`src/rtl/dmem_arbiter.sv`:
```
// dmem_arbiter: shares the single-port data memory between the core MEM
// stage and a debug/program-loader port.
//
//   state  | meaning
//   -------+-------------------------------------------------------------
//   S_CORE | core owns the memory; debug wins when the core is idle or
//          | after losing STARVE_MAX consecutive cycles (reset state)
//   S_DBG  | debug owns the memory in a locked burst; core always stalled
//
// The core path is purely combinational (zero added latency). Debug reads
// return through a register one cycle after the grant.
module dmem_arbiter #(
  parameter int DM_ADDRESS  = 9,
  parameter int DATA_W      = 32,
  parameter int STARVE_MAX  = 4,
  parameter int STALL_CNT_W = 16
) (
  input  logic                   clk,
  input  logic                   reset,
  // core MEM-stage port
  input  logic                   c_req,
  input  logic                   c_we,
  input  logic [DM_ADDRESS-1:0]  c_addr,
  input  logic [DATA_W-1:0]      c_wdata,
  output logic [DATA_W-1:0]      c_rdata,
  output logic                   c_stall,
  // debug / loader port
  input  logic                   d_req,
  input  logic                   d_we,
  input  logic                   d_lock,
  input  logic [DM_ADDRESS-1:0]  d_addr,
  input  logic [DATA_W-1:0]      d_wdata,
  output logic                   d_gnt,
  output logic                   d_rvalid,
  output logic [DATA_W-1:0]      d_rdata,
  // data memory
  output logic                   m_we,
  output logic                   m_re,
  output logic [DM_ADDRESS-1:0]  m_addr,
  output logic [DATA_W-1:0]      m_wdata,
  input  logic [DATA_W-1:0]      m_rdata,
  // performance
  output logic [STALL_CNT_W-1:0] stall_cnt
);

  localparam logic [0:0] S_CORE = 1'b0;
  localparam logic [0:0] S_DBG  = 1'b1;

  localparam int SW = $clog2(STARVE_MAX + 1);
  localparam logic [SW-1:0] STARVE_TOP = SW'(STARVE_MAX);

  logic [0:0]    state;
  logic [0:0]    state_nxt;
  logic [SW-1:0] starve;
  logic          grant_d;
  logic          core_served;
  logic          starve_hit;

  assign starve_hit = (starve == STARVE_TOP);

  // Grant decision: core has priority in S_CORE unless debug has starved.
  always_comb begin
    grant_d     = 1'b0;
    core_served = 1'b0;
    if (state == S_CORE) begin
      grant_d     = d_req & (~c_req | starve_hit);
      core_served = c_req & ~grant_d;
    end else begin
      grant_d     = d_req;
      core_served = 1'b0;
    end
  end

  assign c_stall = c_req & ~core_served;
  assign d_gnt   = grant_d;
  assign c_rdata = m_rdata;

  // Memory mux; address and write data default to the core when idle.
  always_comb begin
    m_addr  = c_addr;
    m_wdata = c_wdata;
    m_we    = core_served & c_we;
    m_re    = core_served & ~c_we;
    if (grant_d) begin
      m_addr  = d_addr;
      m_wdata = d_wdata;
      m_we    = d_we;
      m_re    = ~d_we;
    end
  end

  // Ownership transitions; a dropped d_req with d_lock held keeps S_DBG.
  always_comb begin
    state_nxt = state;
    case (state)
      S_CORE: begin
        if (grant_d & d_lock) state_nxt = S_DBG;
      end
      S_DBG: begin
        if (grant_d & ~d_lock)      state_nxt = S_CORE;
        else if (~d_req & ~d_lock)  state_nxt = S_CORE;
      end
      default: state_nxt = S_CORE;
    endcase
  end

  // State register.
  always_ff @(posedge clk or negedge reset) begin
    if (!reset) state <= S_CORE;
    else        state <= state_nxt;
  end

  // Starvation counter: counts debug losses to the core, clears on grant.
  always_ff @(posedge clk or negedge reset) begin
    if (!reset) begin
      starve <= '0;
    end else if (grant_d) begin
      starve <= '0;
    end else if ((state == S_CORE) && d_req && c_req && !starve_hit) begin
      starve <= starve + 1'b1;
    end
  end

  // Registered debug read response; d_rdata holds between reads.
  always_ff @(posedge clk or negedge reset) begin
    if (!reset) begin
      d_rvalid <= 1'b0;
      d_rdata  <= '0;
    end else begin
      d_rvalid <= grant_d & ~d_we;
      if (grant_d && !d_we) d_rdata <= m_rdata;
    end
  end

  // Saturating count of core stall cycles.
  always_ff @(posedge clk or negedge reset) begin
    if (!reset) begin
      stall_cnt <= '0;
    end else if (c_stall && !(&stall_cnt)) begin
      stall_cnt <= stall_cnt + 1'b1;
    end
  end

endmodule

```
`config.mk`:
```
export PLATFORM = ihp-sg13g2
export DESIGN_NAME = dmem_arbiter
export DESIGN_NICKNAME = d
export VERILOG_FILES = /design/src/rtl/dmem_arbiter.sv
export SDC_FILE = /design/constraint.sdc
export NUM_CORES = 1
export LEC_CHECK = 0
export ABC_AREA = 1
export ABC_CLOCK_PERIOD_IN_PS = 1540
export BUFFER_PORTS_ARGS = -buffer_cell sg13g2_buf_2
export CAP_MARGIN = 5
export CORE_MARGIN = 18
export CORE_UTILIZATION = 23
export DETAILED_ROUTE_END_ITERATION = 16
export MAX_ROUTING_LAYER = Metal4
export SYNTH_ARGS = -nofsm -noshare
export SYNTH_HDL_FRONTEND = slang
export SYNTH_SLANG_ARGS = --single-unit
```
`constraint.sdc`:
```
create_clock -name clk -period 1.54 [get_ports clk]
set_input_delay 0.077 -clock clk [delete_from_list [all_inputs] [get_ports clk]]
set_output_delay 0.077 -clock clk [all_outputs]
set_load 0.05 [all_outputs]
```
==> impl_results.md, run 1 <==
* Status: finished, final reports clean
* Ranking of synthesized cells by area: dfrbpq_1 (49%), mux2_1 (25%), nand3_1 (6.4%)
* Post-DR vias/cell at about 5.3
* Unrepaired setup endpoints after global routing: yes
* Most numerous cell in the Yosys netlist: mux2_1
* Clk buf depth at 2
* Multi-input gate area at between 0.002 and 0.0025 mm²
* Final ANT Viol Nets at 0
* Die width at around 190 µm
* Clock buffers created by TritonCTS at 9
* Slew margin rel. at between 90 and 100%
* Synth top area share at between 40% and 50%
* Startpoint types: flip-flop
* DRC at 0
* Leak at 951 nW
* Drt wl/cell at slightly above 30 µm
* Design area at ~0.0078 mm²
* Max-fanout violation count at 0
* Global-route wire length before repair at approximately 23 mm
* Dpl cell area at about 0.0075 mm²
* Maxcap violations at 0
* Critical Path AT at about 1.5 ns
* Worst hold margin at just under 0.05 ns
* Die height at approximately 190 µm
* Sink Count at 53
* Period Utilization, post-route at ~94%
* Initial antenna violation count at 0
* Final Max Slew Viols at 0
* Metal3 WL post-DR at roughly 7.0 mm
* GRT Resource Usage Total at 8.37%
* Sequential share of the synthesized area at around half
* Largest net degree at the start of global routing at 9
* Port buffer count at ~250
* Die ar. at about 0.035 mm²
* Drt pass-1 iters at 4
* Metal2 WL at between 9 and 10 mm
* Post-CTS Hold Fix Bufs at 0
* Synthesized area per cell at about 19 µm²
* F_max at 0.687 GHz
* Clk Tree Root Cell: buf_8
* Yosys reg bits at 53
* Fin util at 35.2%
* Area of the mapped netlist at roughly 0.0053 mm²
* Vias at roughly 2.9k
* Storage cell area at about 0.0026 mm²
* RePlAce Congestion at ~0.74
* Grt ovf at 0
* Critical Path End Type: flip-flop
* Well Taps at 0
* CP Class: reg -> reg
* Share of post-route cells with drive strength above 1 at about 51%
* Skew final at between 0.003 and 0.004 ns
* Most frequent cells after synthesis: mux2_1 (73), dfrbpq_1 (53), buf_1 (42), nand3_1 (37), nand2_1 (20)
* Placeable Area at 0.0222 mm²
* Ant. Diodes at 0
* CTS tree: built
* Synth Flop Type: dfrbpq_1
* Area growth syn-to-layout at 48.8%
* Peak VDD IR at approximately 6.8 mV
* Fillers at between 1k and 1.5k
* CTS clk-pin slew, worst paths at around 0.030 ns
* # setup viols final at 0
* Initial DRC count at ~110
* WL final at roughly 17 mm
* Tightest Pin Transition at ~0.22 ns
* Placed wire-length estimate at ~14 mm
* Synth unique cells at 20
* Post-synth top area cell: dfrbpq_1
* Final hold violations at 0
* WP data required at 1.60 ns
* PD cells at 592 mW/mm²
* Worst hold path type: in -> reg
* Vias in the first global route at about 3.2k
* Skew-Pair Late Insertion Delay at 0.17 ns
* Site Rows at 39
* Post-Syn Instances at roughly 280
* Crit-path max FO at 8
* Metal4 routed WL at approximately 90 µm
* H-tree Lvls at 3
* Layout Nets at between 600 and 700
* Mapped Nets at slightly above 400
* Initial Util at a little under a quarter
* Ports at 247
* Post-route minimum period at about 1.5 ns
* Synthesis warning total at 1
==> state kept, by name, summed over array words and instances (netlist names) <==
signal,cells
stall_cnt,16
state,1
d_rvalid,1
starve,3
d_rdata,32
==> cell families after synthesis <==
group / after synthesis / share of synthesized area (%)
AO/OA/AOI/OAI: 11 / 2.07
XOR/XNOR: 10 / 2.76
buffers and inverters: 59 / 7.87
flip-flops: 53 / 49.4
multiplexers: 73 / 25.2
AND/OR/NAND/NOR: 76 / 12.7
==> path summary, 6_finish.rpt <==
kind	end	depth (start not counted)	start	slack [ns]
min in group asynchronous	d_rdata[11]	2	reset	0.29
max in group asynchronous	stall_cnt[15]	3	reset	0.90
worst min register to register	d_rdata[3]	1	d_rdata[3]	0.31
worst max register to register	stall_cnt[0]	11	stall_cnt[1]	0.09
worst min-delay path	state	3	d_lock	0.05
worst max-delay path	stall_cnt[0]	11	stall_cnt[1]	0.09
==> where the power goes <==
| group | switching (W) | internal, W |
|---|---|---|
| clock | 0.000339 | 0.000436 |
| combinational | 0.000992 | 0.000558 |
| sequential | 0.000108 | 0.00219 |
| total | 0.00144 | 0.00319 |
==> final cells by class <==
type | instances | share of cell area (%)
clock buffer | 9 | 2.72
clock inverter | 3 | 0.209
inverter | 14 | 0.998
multi-input combinational | 170 | 28.8
sequential | 53 | 33.3
timing repair buffer | 298 | 34.0
==> worst max-delay path, stage by stage (launching register included) <==
cell	delay [ns]
dfrbpq_2	0.20
nand2_2	0.08
nor3_2	0.08
nand4_1	0.17
nor3_2	0.12
nand4_1	0.10
buf_2	0.12
nor3_2	0.12
nand3_1	0.12
buf_4	0.13
nand3_1	0.05
nand2_1	0.06
==> placed cells by master (no fill, tap or decap), drive strengths merged <==
master / instances
nor3: 4
nor2: 8
a21o: 1
xnor2: 5
mux2: 73
buf: 307
nand3: 37
xor2: 5
nor2b: 4
dfrbpq: 53
a21oi: 6
nand2: 21
o21ai: 4
inv: 17
nand4: 2
==> per-layer routing <==
metal / track usage [%] / up-vias / part of all wire (%)
Metal5: - / - / 0
Metal4: 0 / 0 / 0.54
Metal3: 9.48 / 29 / 42
Metal2: 15.3 / 1342 / 57
Metal1: - / 1506 / -
==> metrics by stage <==
step,std cells,TNS [ns],power (W),worst slack (ns)
after CTS,537,0,0.00464,0.00470
after floorplan,282,-2.43,0.00332,-0.205
after detailed placement,522,-0.835,0.00384,-0.0918
after global placement,522,-0.0355,0.00382,-0.0122
after global routing,547,-0.604,0.00480,-0.0603
final,547,0,0.00463,0.0852
==> timing repair <==
| item | CTS | global route |
|---|---|---|
| gates cloned | 0 | 0 |
| setup buffers | 3 | 10 |
| gates resized for setup | 3 | 11 |
| pin swaps | 0 | 9 |
| endpoints found under the setup margin | 31 | 51 |
(Power assumes the default switching activity.)
==> inputs of run 2 (changes only) <==
--- a/config.mk
+++ b/config.mk
@@ -9,6 +9,7 @@
 export ABC_CLOCK_PERIOD_IN_PS = 1540
 export BUFFER_PORTS_ARGS = -buffer_cell sg13g2_buf_2
 export CAP_MARGIN = 5
+export CORE_ASPECT_RATIO = 0.8
 export CORE_MARGIN = 18
 export CORE_UTILIZATION = 23
 export DETAILED_ROUTE_END_ITERATION = 16
==> run 2 against run 1 <==
  * Setup slack worse by 0.060 ns
  * Power up 1.0%
  * Flip-flop and latch count is the same
  * Core utilization up 0.38 points
  * Combinational power is essentially flat
  * Register-to-register slack worse by 0.06 ns
  * Critical path depth unchanged
  * Maximum frequency is 3.9% lower
  * Wire length grew 0.21%
  * Clock skew decreased by 0.0012 ns
  * Design area up 1.4%
  * Highest routed layer unchanged
==> impl_results.md, run 2 (synthesis results as in run 1) <==
* Startpoint types: flip-flop
* CTS clk-pin slew, worst paths at 0.03 ns (about the same)
* Initial antenna violation count at 0 (unchanged)
* Critical Path End Type: flip-flop
* Final WS setup at 0.0255 ns (-0.0596 ns)
* Sink Count at 53 (unchanged)
* Largest net degree at the start of global routing at 9 (unchanged)
* Worst r2r path cells at 11 (unchanged)
* Period Utilization, post-route at 98.3% (+3.9 points)
* Die ar. at 0.0351 mm² (+0.20%)
* Pre-CTS setup slack at 0.0305 ns (+0.122 ns)
* RePlAce Congestion at 0.684 (-8.1%)
* Drt pass-1 iters at 4 (unchanged)
* GRT Resource Usage Total at 8.34% (-0.039 points)
* Largest register FFs at 32 (unchanged)
* Well Taps at 0 (unchanged)
* F_max at 0.660 GHz (-3.9%)
* Global-route wire length before repair at 23.4 mm (-0.43%)
* WL final at 16.5 mm (+0.21%)
* Clock buffers created by TritonCTS at 9 (unchanged)
* Initial DRC count at 88 (-21%)
* Grt ovf at 0 (unchanged)
* Metal3 WL post-DR at 6.75 mm (-3.3%)
* Hold Path Stages at 3 (unchanged)
* Total power at 0.00467 W (+1.0%)
* Max-fanout violation count at 0 (unchanged)
* Most frequent cells in the layout: buf_2 (252), mux2_1 (73), dfrbpq_1 (49), nand3_1 (37), buf_1 (36)
* Critical Path AT at 1.57 ns (+0.06 ns)
* Slew margin rel. at 90.6% (-0.52 points)
* WP data required at 1.60 ns (about the same)
* Worst hold margin at 0.0416 ns (-0.00732 ns)
* Final hold violations at 0 (unchanged)
* Maxcap violations at 0 (unchanged)
* Drt wl/cell at 30.1 µm (-0.15%)
* H-tree Lvls at 3 (unchanged)
* Ant. Diodes at 0 (unchanged)
* Leak at 946 nW (-0.44%)
* Metal4 routed WL at 39 µm (-56%)
* Largest Register: d_rdata
* Worst hold path type: in -> reg
* Placeable Area at 0.0223 mm² (+0.32%)
* Unrepaired setup endpoints after global routing: yes
* Finished Layout Cells at 549 (+0.37%)
* PD cells at 590 mW/mm² (-0.39%)
* Ports at 247 (unchanged)
* Metal2 WL at 9.75 mm (+3.3%)
* Area growth syn-to-layout at 50.9%
* Skew final at 0.00258 ns (-0.00121 ns)
* Post-DR vias/cell at 5.09 (-3.3%)
* Initial Util at 23.6% (-0.075 points)
* CTS tree: built
* Most common cell after layout, fill and taps aside: buf_2
* Die height at 171 µm (-8.5%)
* Peak VDD IR at 7.31 mV (+7.2%)
* Final ANT Viol Nets at 0 (unchanged)
* Clk Tree Root Cell: buf_8
* Placed wire-length estimate at 14.2 mm (-0.88%)
* DRC at 0 (unchanged)
* Share of post-route cells with drive strength above 1 at 51.7% (+0.72 points)
* Setup TNS Final at 0 ns (unchanged)
* Status: finished, final reports clean
* Skew-Pair Late Insertion Delay at 0.18 ns (about the same)
* Vias at 2792 (-3.0%)
* Vias in the first global route at 3012 (-5.3%)
* Crit-path max FO at 4 (-4)
* Clk buf depth at 2 (unchanged)
* Site Rows at 35 (-10%)
* Port buffer count at 246 (unchanged)
* DP Cell Count at 524 (+0.38%)
* Layout Nets at 666 (-0.15%)
* CP Class: reg -> reg
* Die width at 205 µm (+9.5%)
* Post-CTS Hold Fix Bufs at 0 (unchanged)
* # setup viols final at 0 (unchanged)
* Top Registers: d_rdata x32, stall_cnt x16, starve x3
* Tightest Pin Transition at 0.236 ns (+0.0131 ns)
* Post-route minimum period at 1.51 ns (+0.0596 ns)
* Final Max Slew Viols at 0 (unchanged)
run 2: changes by cell type in the layout (fill, tap and decap cells not counted), sizes merged:
cell,before,now
buf,307,309
run 2: layout make-up:
type / count / area, µm²
flip-flops and latches: 53 / 2600
clock buffers: 12 / 234
repair buffers: 297 / 2750
multi-input cells: 170 / 2250
inverters: 14 / 76.2
clock inverters: 3 / 16.3
fillers: 1465 / 14400
run 2: timing repair:
action	in CTS	in global routing
pin swaps	0	7
endpoints found under the setup margin	26	42
setup buffers	0	10
resized for setup	5	17
run 2: power by group:
part | internal, W | total [W] | switching (W)
sequential | 0.00219 | 0.00229 | 0.0000929
clock | 0.000458 | 0.000814 | 0.000355
combinational | 0.000571 | 0.00157 | 0.00100
total | 0.00322 | 0.00467 | 0.00145
run 2: stage by stage:
step	instance area (µm²)	utilization, %
floorplan	5260	-
global placement	7520	33.7
detailed placement	7520	33.7
CTS	7780	34.9
global route	7930	35.6
finish	7930	35.6
run 2: final timing paths:
| path | startpoint | to | slack [ns] |
|---|---|---|---|
| max in group asynchronous | reset | d_rdata[10] | 0.93 |
| worst min register to register | stall_cnt[3] | stall_cnt[3] | 0.30 |
| worst max-delay path | stall_cnt[1] | stall_cnt[2] | 0.03 |
| worst min-delay path | d_lock | state | 0.04 |
| worst max register to register | stall_cnt[1] | stall_cnt[2] | 0.03 |
| min in group asynchronous | reset | d_rdata[31] | 0.16 |
run 2: layer usage:
| layer | vias up | part of all wire, % | track usage (%) |
|---|---|---|---|
| Metal1 | 1507 | - | - |
| Metal2 | 1271 | 59 | 15.6 |
| Metal3 | 14 | 41 | 9.17 |
| Metal4 | 0 | 0.24 | 0 |
| Metal5 | - | 0 | - |
run 2: worst max-delay path, stage by stage, from the launching register on:
cell,delay [ns]
dfrbpq_2,0.19
nand2_2,0.07
nor3_2,0.11
nand4_1,0.16
nor3_2,0.13
nand4_1,0.19
nor2_1,0.14
nand3_1,0.11
nand2_2,0.07
buf_2,0.10
nand3_1,0.07
nand2_1,0.05
==> inputs of run 3 (changes only) <==
--- a/config.mk
+++ b/config.mk
@@ -6,7 +6,7 @@
 export NUM_CORES = 1
 export LEC_CHECK = 0
 export ABC_AREA = 1
-export ABC_CLOCK_PERIOD_IN_PS = 1540
+export ABC_CLOCK_PERIOD_IN_PS = 1400
 export BUFFER_PORTS_ARGS = -buffer_cell sg13g2_buf_2
 export CAP_MARGIN = 5
 export CORE_ASPECT_RATIO = 0.8
==> constraint.sdc (replaced) <==
create_clock -name clk -period 1.4 [get_ports clk]
set_input_delay 0.07 -clock clk [delete_from_list [all_inputs] [get_ports clk]]
set_output_delay 0.07 -clock clk [all_outputs]
set_load 0.05 [all_outputs]
==> run 3 against run 2 <==
  * The run now ends with negative setup slack unresolved
  * Clock-buffer cell count stayed put
  * First-iteration DRC count unchanged
  * Final cell count up 2.4%
  * Register-to-register slack worse by 0.04 ns
  * Clock power up 7.7%
  * Highest routed layer unchanged
  * Clock skew about the same
  * Setup slack got worse by 0.044 ns
  * Combinational power up 15%
  * Critical path depth is the same
  * Worst hold slack worse by 0.0032 ns
  * Critical endpoint is now stall_cnt[3]
==> impl_results.md, run 3 (synthesis results as in run 1) <==
* Final WS setup at -0.0188 ns (-0.0443 ns)
* Worst hold path type: in -> reg
* Crit-path max FO at 8 (+4)
* DRC at 0 (unchanged)
* Vias at 2864 (+2.6%)
* # setup viols final at 12 (+12)
* Final Max Slew Viols at 0 (unchanged)
* Share of post-route cells with drive strength above 1 at 51.6% (-0.13 points)
* Finished Layout Cells at 562 (+2.4%)
* Metal2 WL at 9.51 mm (-2.5%)
* Area growth syn-to-layout at 56.3%
* Drt pass-1 iters at 4 (unchanged)
* Post-CTS Hold Fix Bufs at 0 (unchanged)
* Site Rows at 35 (unchanged)
* Peak VDD IR at 6.89 mV (-5.7%)
* Most frequent cells in the layout: buf_2 (232), mux2_1 (73), dfrbpq_1 (49), buf_1 (45), nand3_1 (37)
* Largest net degree at the start of global routing at 9 (unchanged)
* Port buffer count at 246 (unchanged)
* Post-route minimum period at 1.42 ns (-0.0957 ns)
* Max-fanout violation count at 0 (unchanged)
* Global-route wire length before repair at 23.4 mm (+0.22%)
* Fillers at 1449 (-1.1%)
* Skew final at 0.00301 ns (+0.000429 ns)
* Status: finished, violations left
* PD cells at 633 mW/mm² (+7.3%)
* Clk buf depth at 2 (unchanged)
* Clk Tree Root Cell: buf_8
* Critical R2R Launch: stall_cnt[2]
* GRT Resource Usage Total at 8.31% (-0.023 points)
* Flop-to-flop setup slack at -0.02 ns (-0.04 ns)
* Multi-input gate area at 0.00226 mm² (+0.16%)
* WL final at 16.3 mm (-1.7%)
* Top Registers: d_rdata x32, stall_cnt x16, starve x3
* Die width at 205 µm (unchanged)
* Die ar. at 0.0351 mm² (unchanged)
* H-tree Lvls at 3 (unchanged)
* Failing checks: negative setup slack
* Skew-Pair Late Insertion Delay at 0.18 ns (about the same)
* Storage cell area at 0.00260 mm² (unchanged)
* Critical Path End Type: flip-flop
* Vias in the first global route at 3125 (+3.8%)
* Well Taps at 0 (unchanged)
* Final ANT Viol Nets at 0 (unchanged)
* Placeable Area at 0.0223 mm² (unchanged)
* Largest register FFs at 32 (unchanged)
* Largest Register: d_rdata
* Pre-CTS setup slack at -0.0903 ns (-0.121 ns)
* Total power at 0.00519 W (+11%)
* DP Cell Count at 538 (+2.7%)
* Metal4 routed WL at 74 µm (+90%)
* Metal3 WL post-DR at 6.68 mm (-1.1%)
* Final hold violations at 0 (unchanged)
* F_max at 0.705 GHz (+6.7%)
* Initial antenna violation count at 0 (unchanged)
* Clock buffers created by TritonCTS at 9 (unchanged)
* Slew margin rel. at 91.5% (+0.93 points)
* Reg2reg end: stall_cnt[3]
* CTS clk-pin slew, worst paths at 0.03 ns (about the same)
* Post-DR vias/cell at 5.10 (+0.21%)
* RePlAce Congestion at 0.682 (-0.41%)
* Critical Path AT at 1.48 ns (-0.09 ns)
* Most common cell after layout, fill and taps aside: buf_2
* WP data required at 1.46 ns (-0.14 ns)
* Grt ovf at 0 (unchanged)
* Tightest Pin Transition at 0.213 ns (-0.0233 ns)
* Layout Nets at 679 (+2.0%)
* Period Utilization, post-route at 101% (+3.0 points)
* Ant. Diodes at 0 (unchanged)
* Leak at 934 nW (-1.3%)
* Startpoint types: flip-flop
* Initial DRC count at 88 (unchanged)
* Worst-case hold path end point: state
* Initial Util at 23.6% (unchanged)
* Unrepaired setup endpoints after global routing: yes
* Die height at 171 µm (unchanged)
* Hold Path Stages at 3 (unchanged)
* Sink Count at 53 (unchanged)
* Placed wire-length estimate at 14.0 mm (-0.82%)
* Worst r2r path cells at 11 (unchanged)
* Ports at 247 (unchanged)
* Drt wl/cell at 28.9 µm (-3.9%)
* Worst Min Path Start: d_lock
* CTS tree: built
* CP Class: reg -> reg
* Maxcap violations at 0 (unchanged)
[run 3: worst max path at each step]
stage,startpoint,end,slack (ns),cells after the start
finish,stall_cnt[2],stall_cnt[3],-0.02,11
global route,stall_cnt[1],stall_cnt[3],-0.19,11
CTS,stall_cnt[1],stall_cnt[3],-0.05,11
detailed placement,stall_cnt[1],stall_cnt[3],-0.09,10
global placement,stall_cnt[2],stall_cnt[11],0.007,11
floorplan,stall_cnt[1],stall_cnt[4],-0.35,10
[run 3: metal layers]
| layer | part of all wire [%] | track usage, % | up-vias |
|---|---|---|---|
| Metal3 | 41 | 9.13 | 15 |
| Metal2 | 58 | 15.5 | 1315 |
| Metal4 | 0.46 | 0 | 0 |
| Metal1 | - | - | 1534 |
| Metal5 | 0 | - | - |
[run 3: worst max-delay path: stages, from the launching register on]
cell	delay, ns
dfrbpq_2	0.18
inv_1	0.05
nor3_2	0.12
nand4_1	0.16
nor3_2	0.12
nand4_1	0.11
buf_2	0.12
nor3_2	0.09
nand3_1	0.13
buf_4	0.13
nand3_1	0.05
nand2_1	0.06
[run 3: layout make-up]
cell class,instances,area share (%)
Clock inverter,3,0.199
Sequential cell,53,31.7
Clock buffer,12,2.85
Inverter,14,0.950
Timing Repair Buffer,310,36.8
Multi-Input combinational cell,170,27.5
[run 3: metrics by stage]
stage	util [%]	instance area (µm²)	TNS, ns	hold slack (ns)
3_3_place_gp	34.4	7680	0	0.222
3_5_place_dp	34.4	7680	-1.03	0.225
2_1_floorplan	-	5260	-4.62	0.144
6_report	36.8	8210	-0.0771	0.0384
4_1_cts	35.8	7980	-0.408	0.0255
5_1_grt	36.8	8210	-2.60	0.0486
[run 3: repair_timing]
item | 4_1_cts | 5_1_grt
gates resized for setup | 4 | 38
pin swaps | 7 | 9
setup buffers | 6 | 5
endpoints found under the setup margin | 50 | 45
[run 3: report_power, final]
group          internal [W]  switching [W]  total (W)
sequential          0.00241      0.0000910    0.00250
combinational      0.000685        0.00113    0.00181
clock              0.000504       0.000373   0.000877
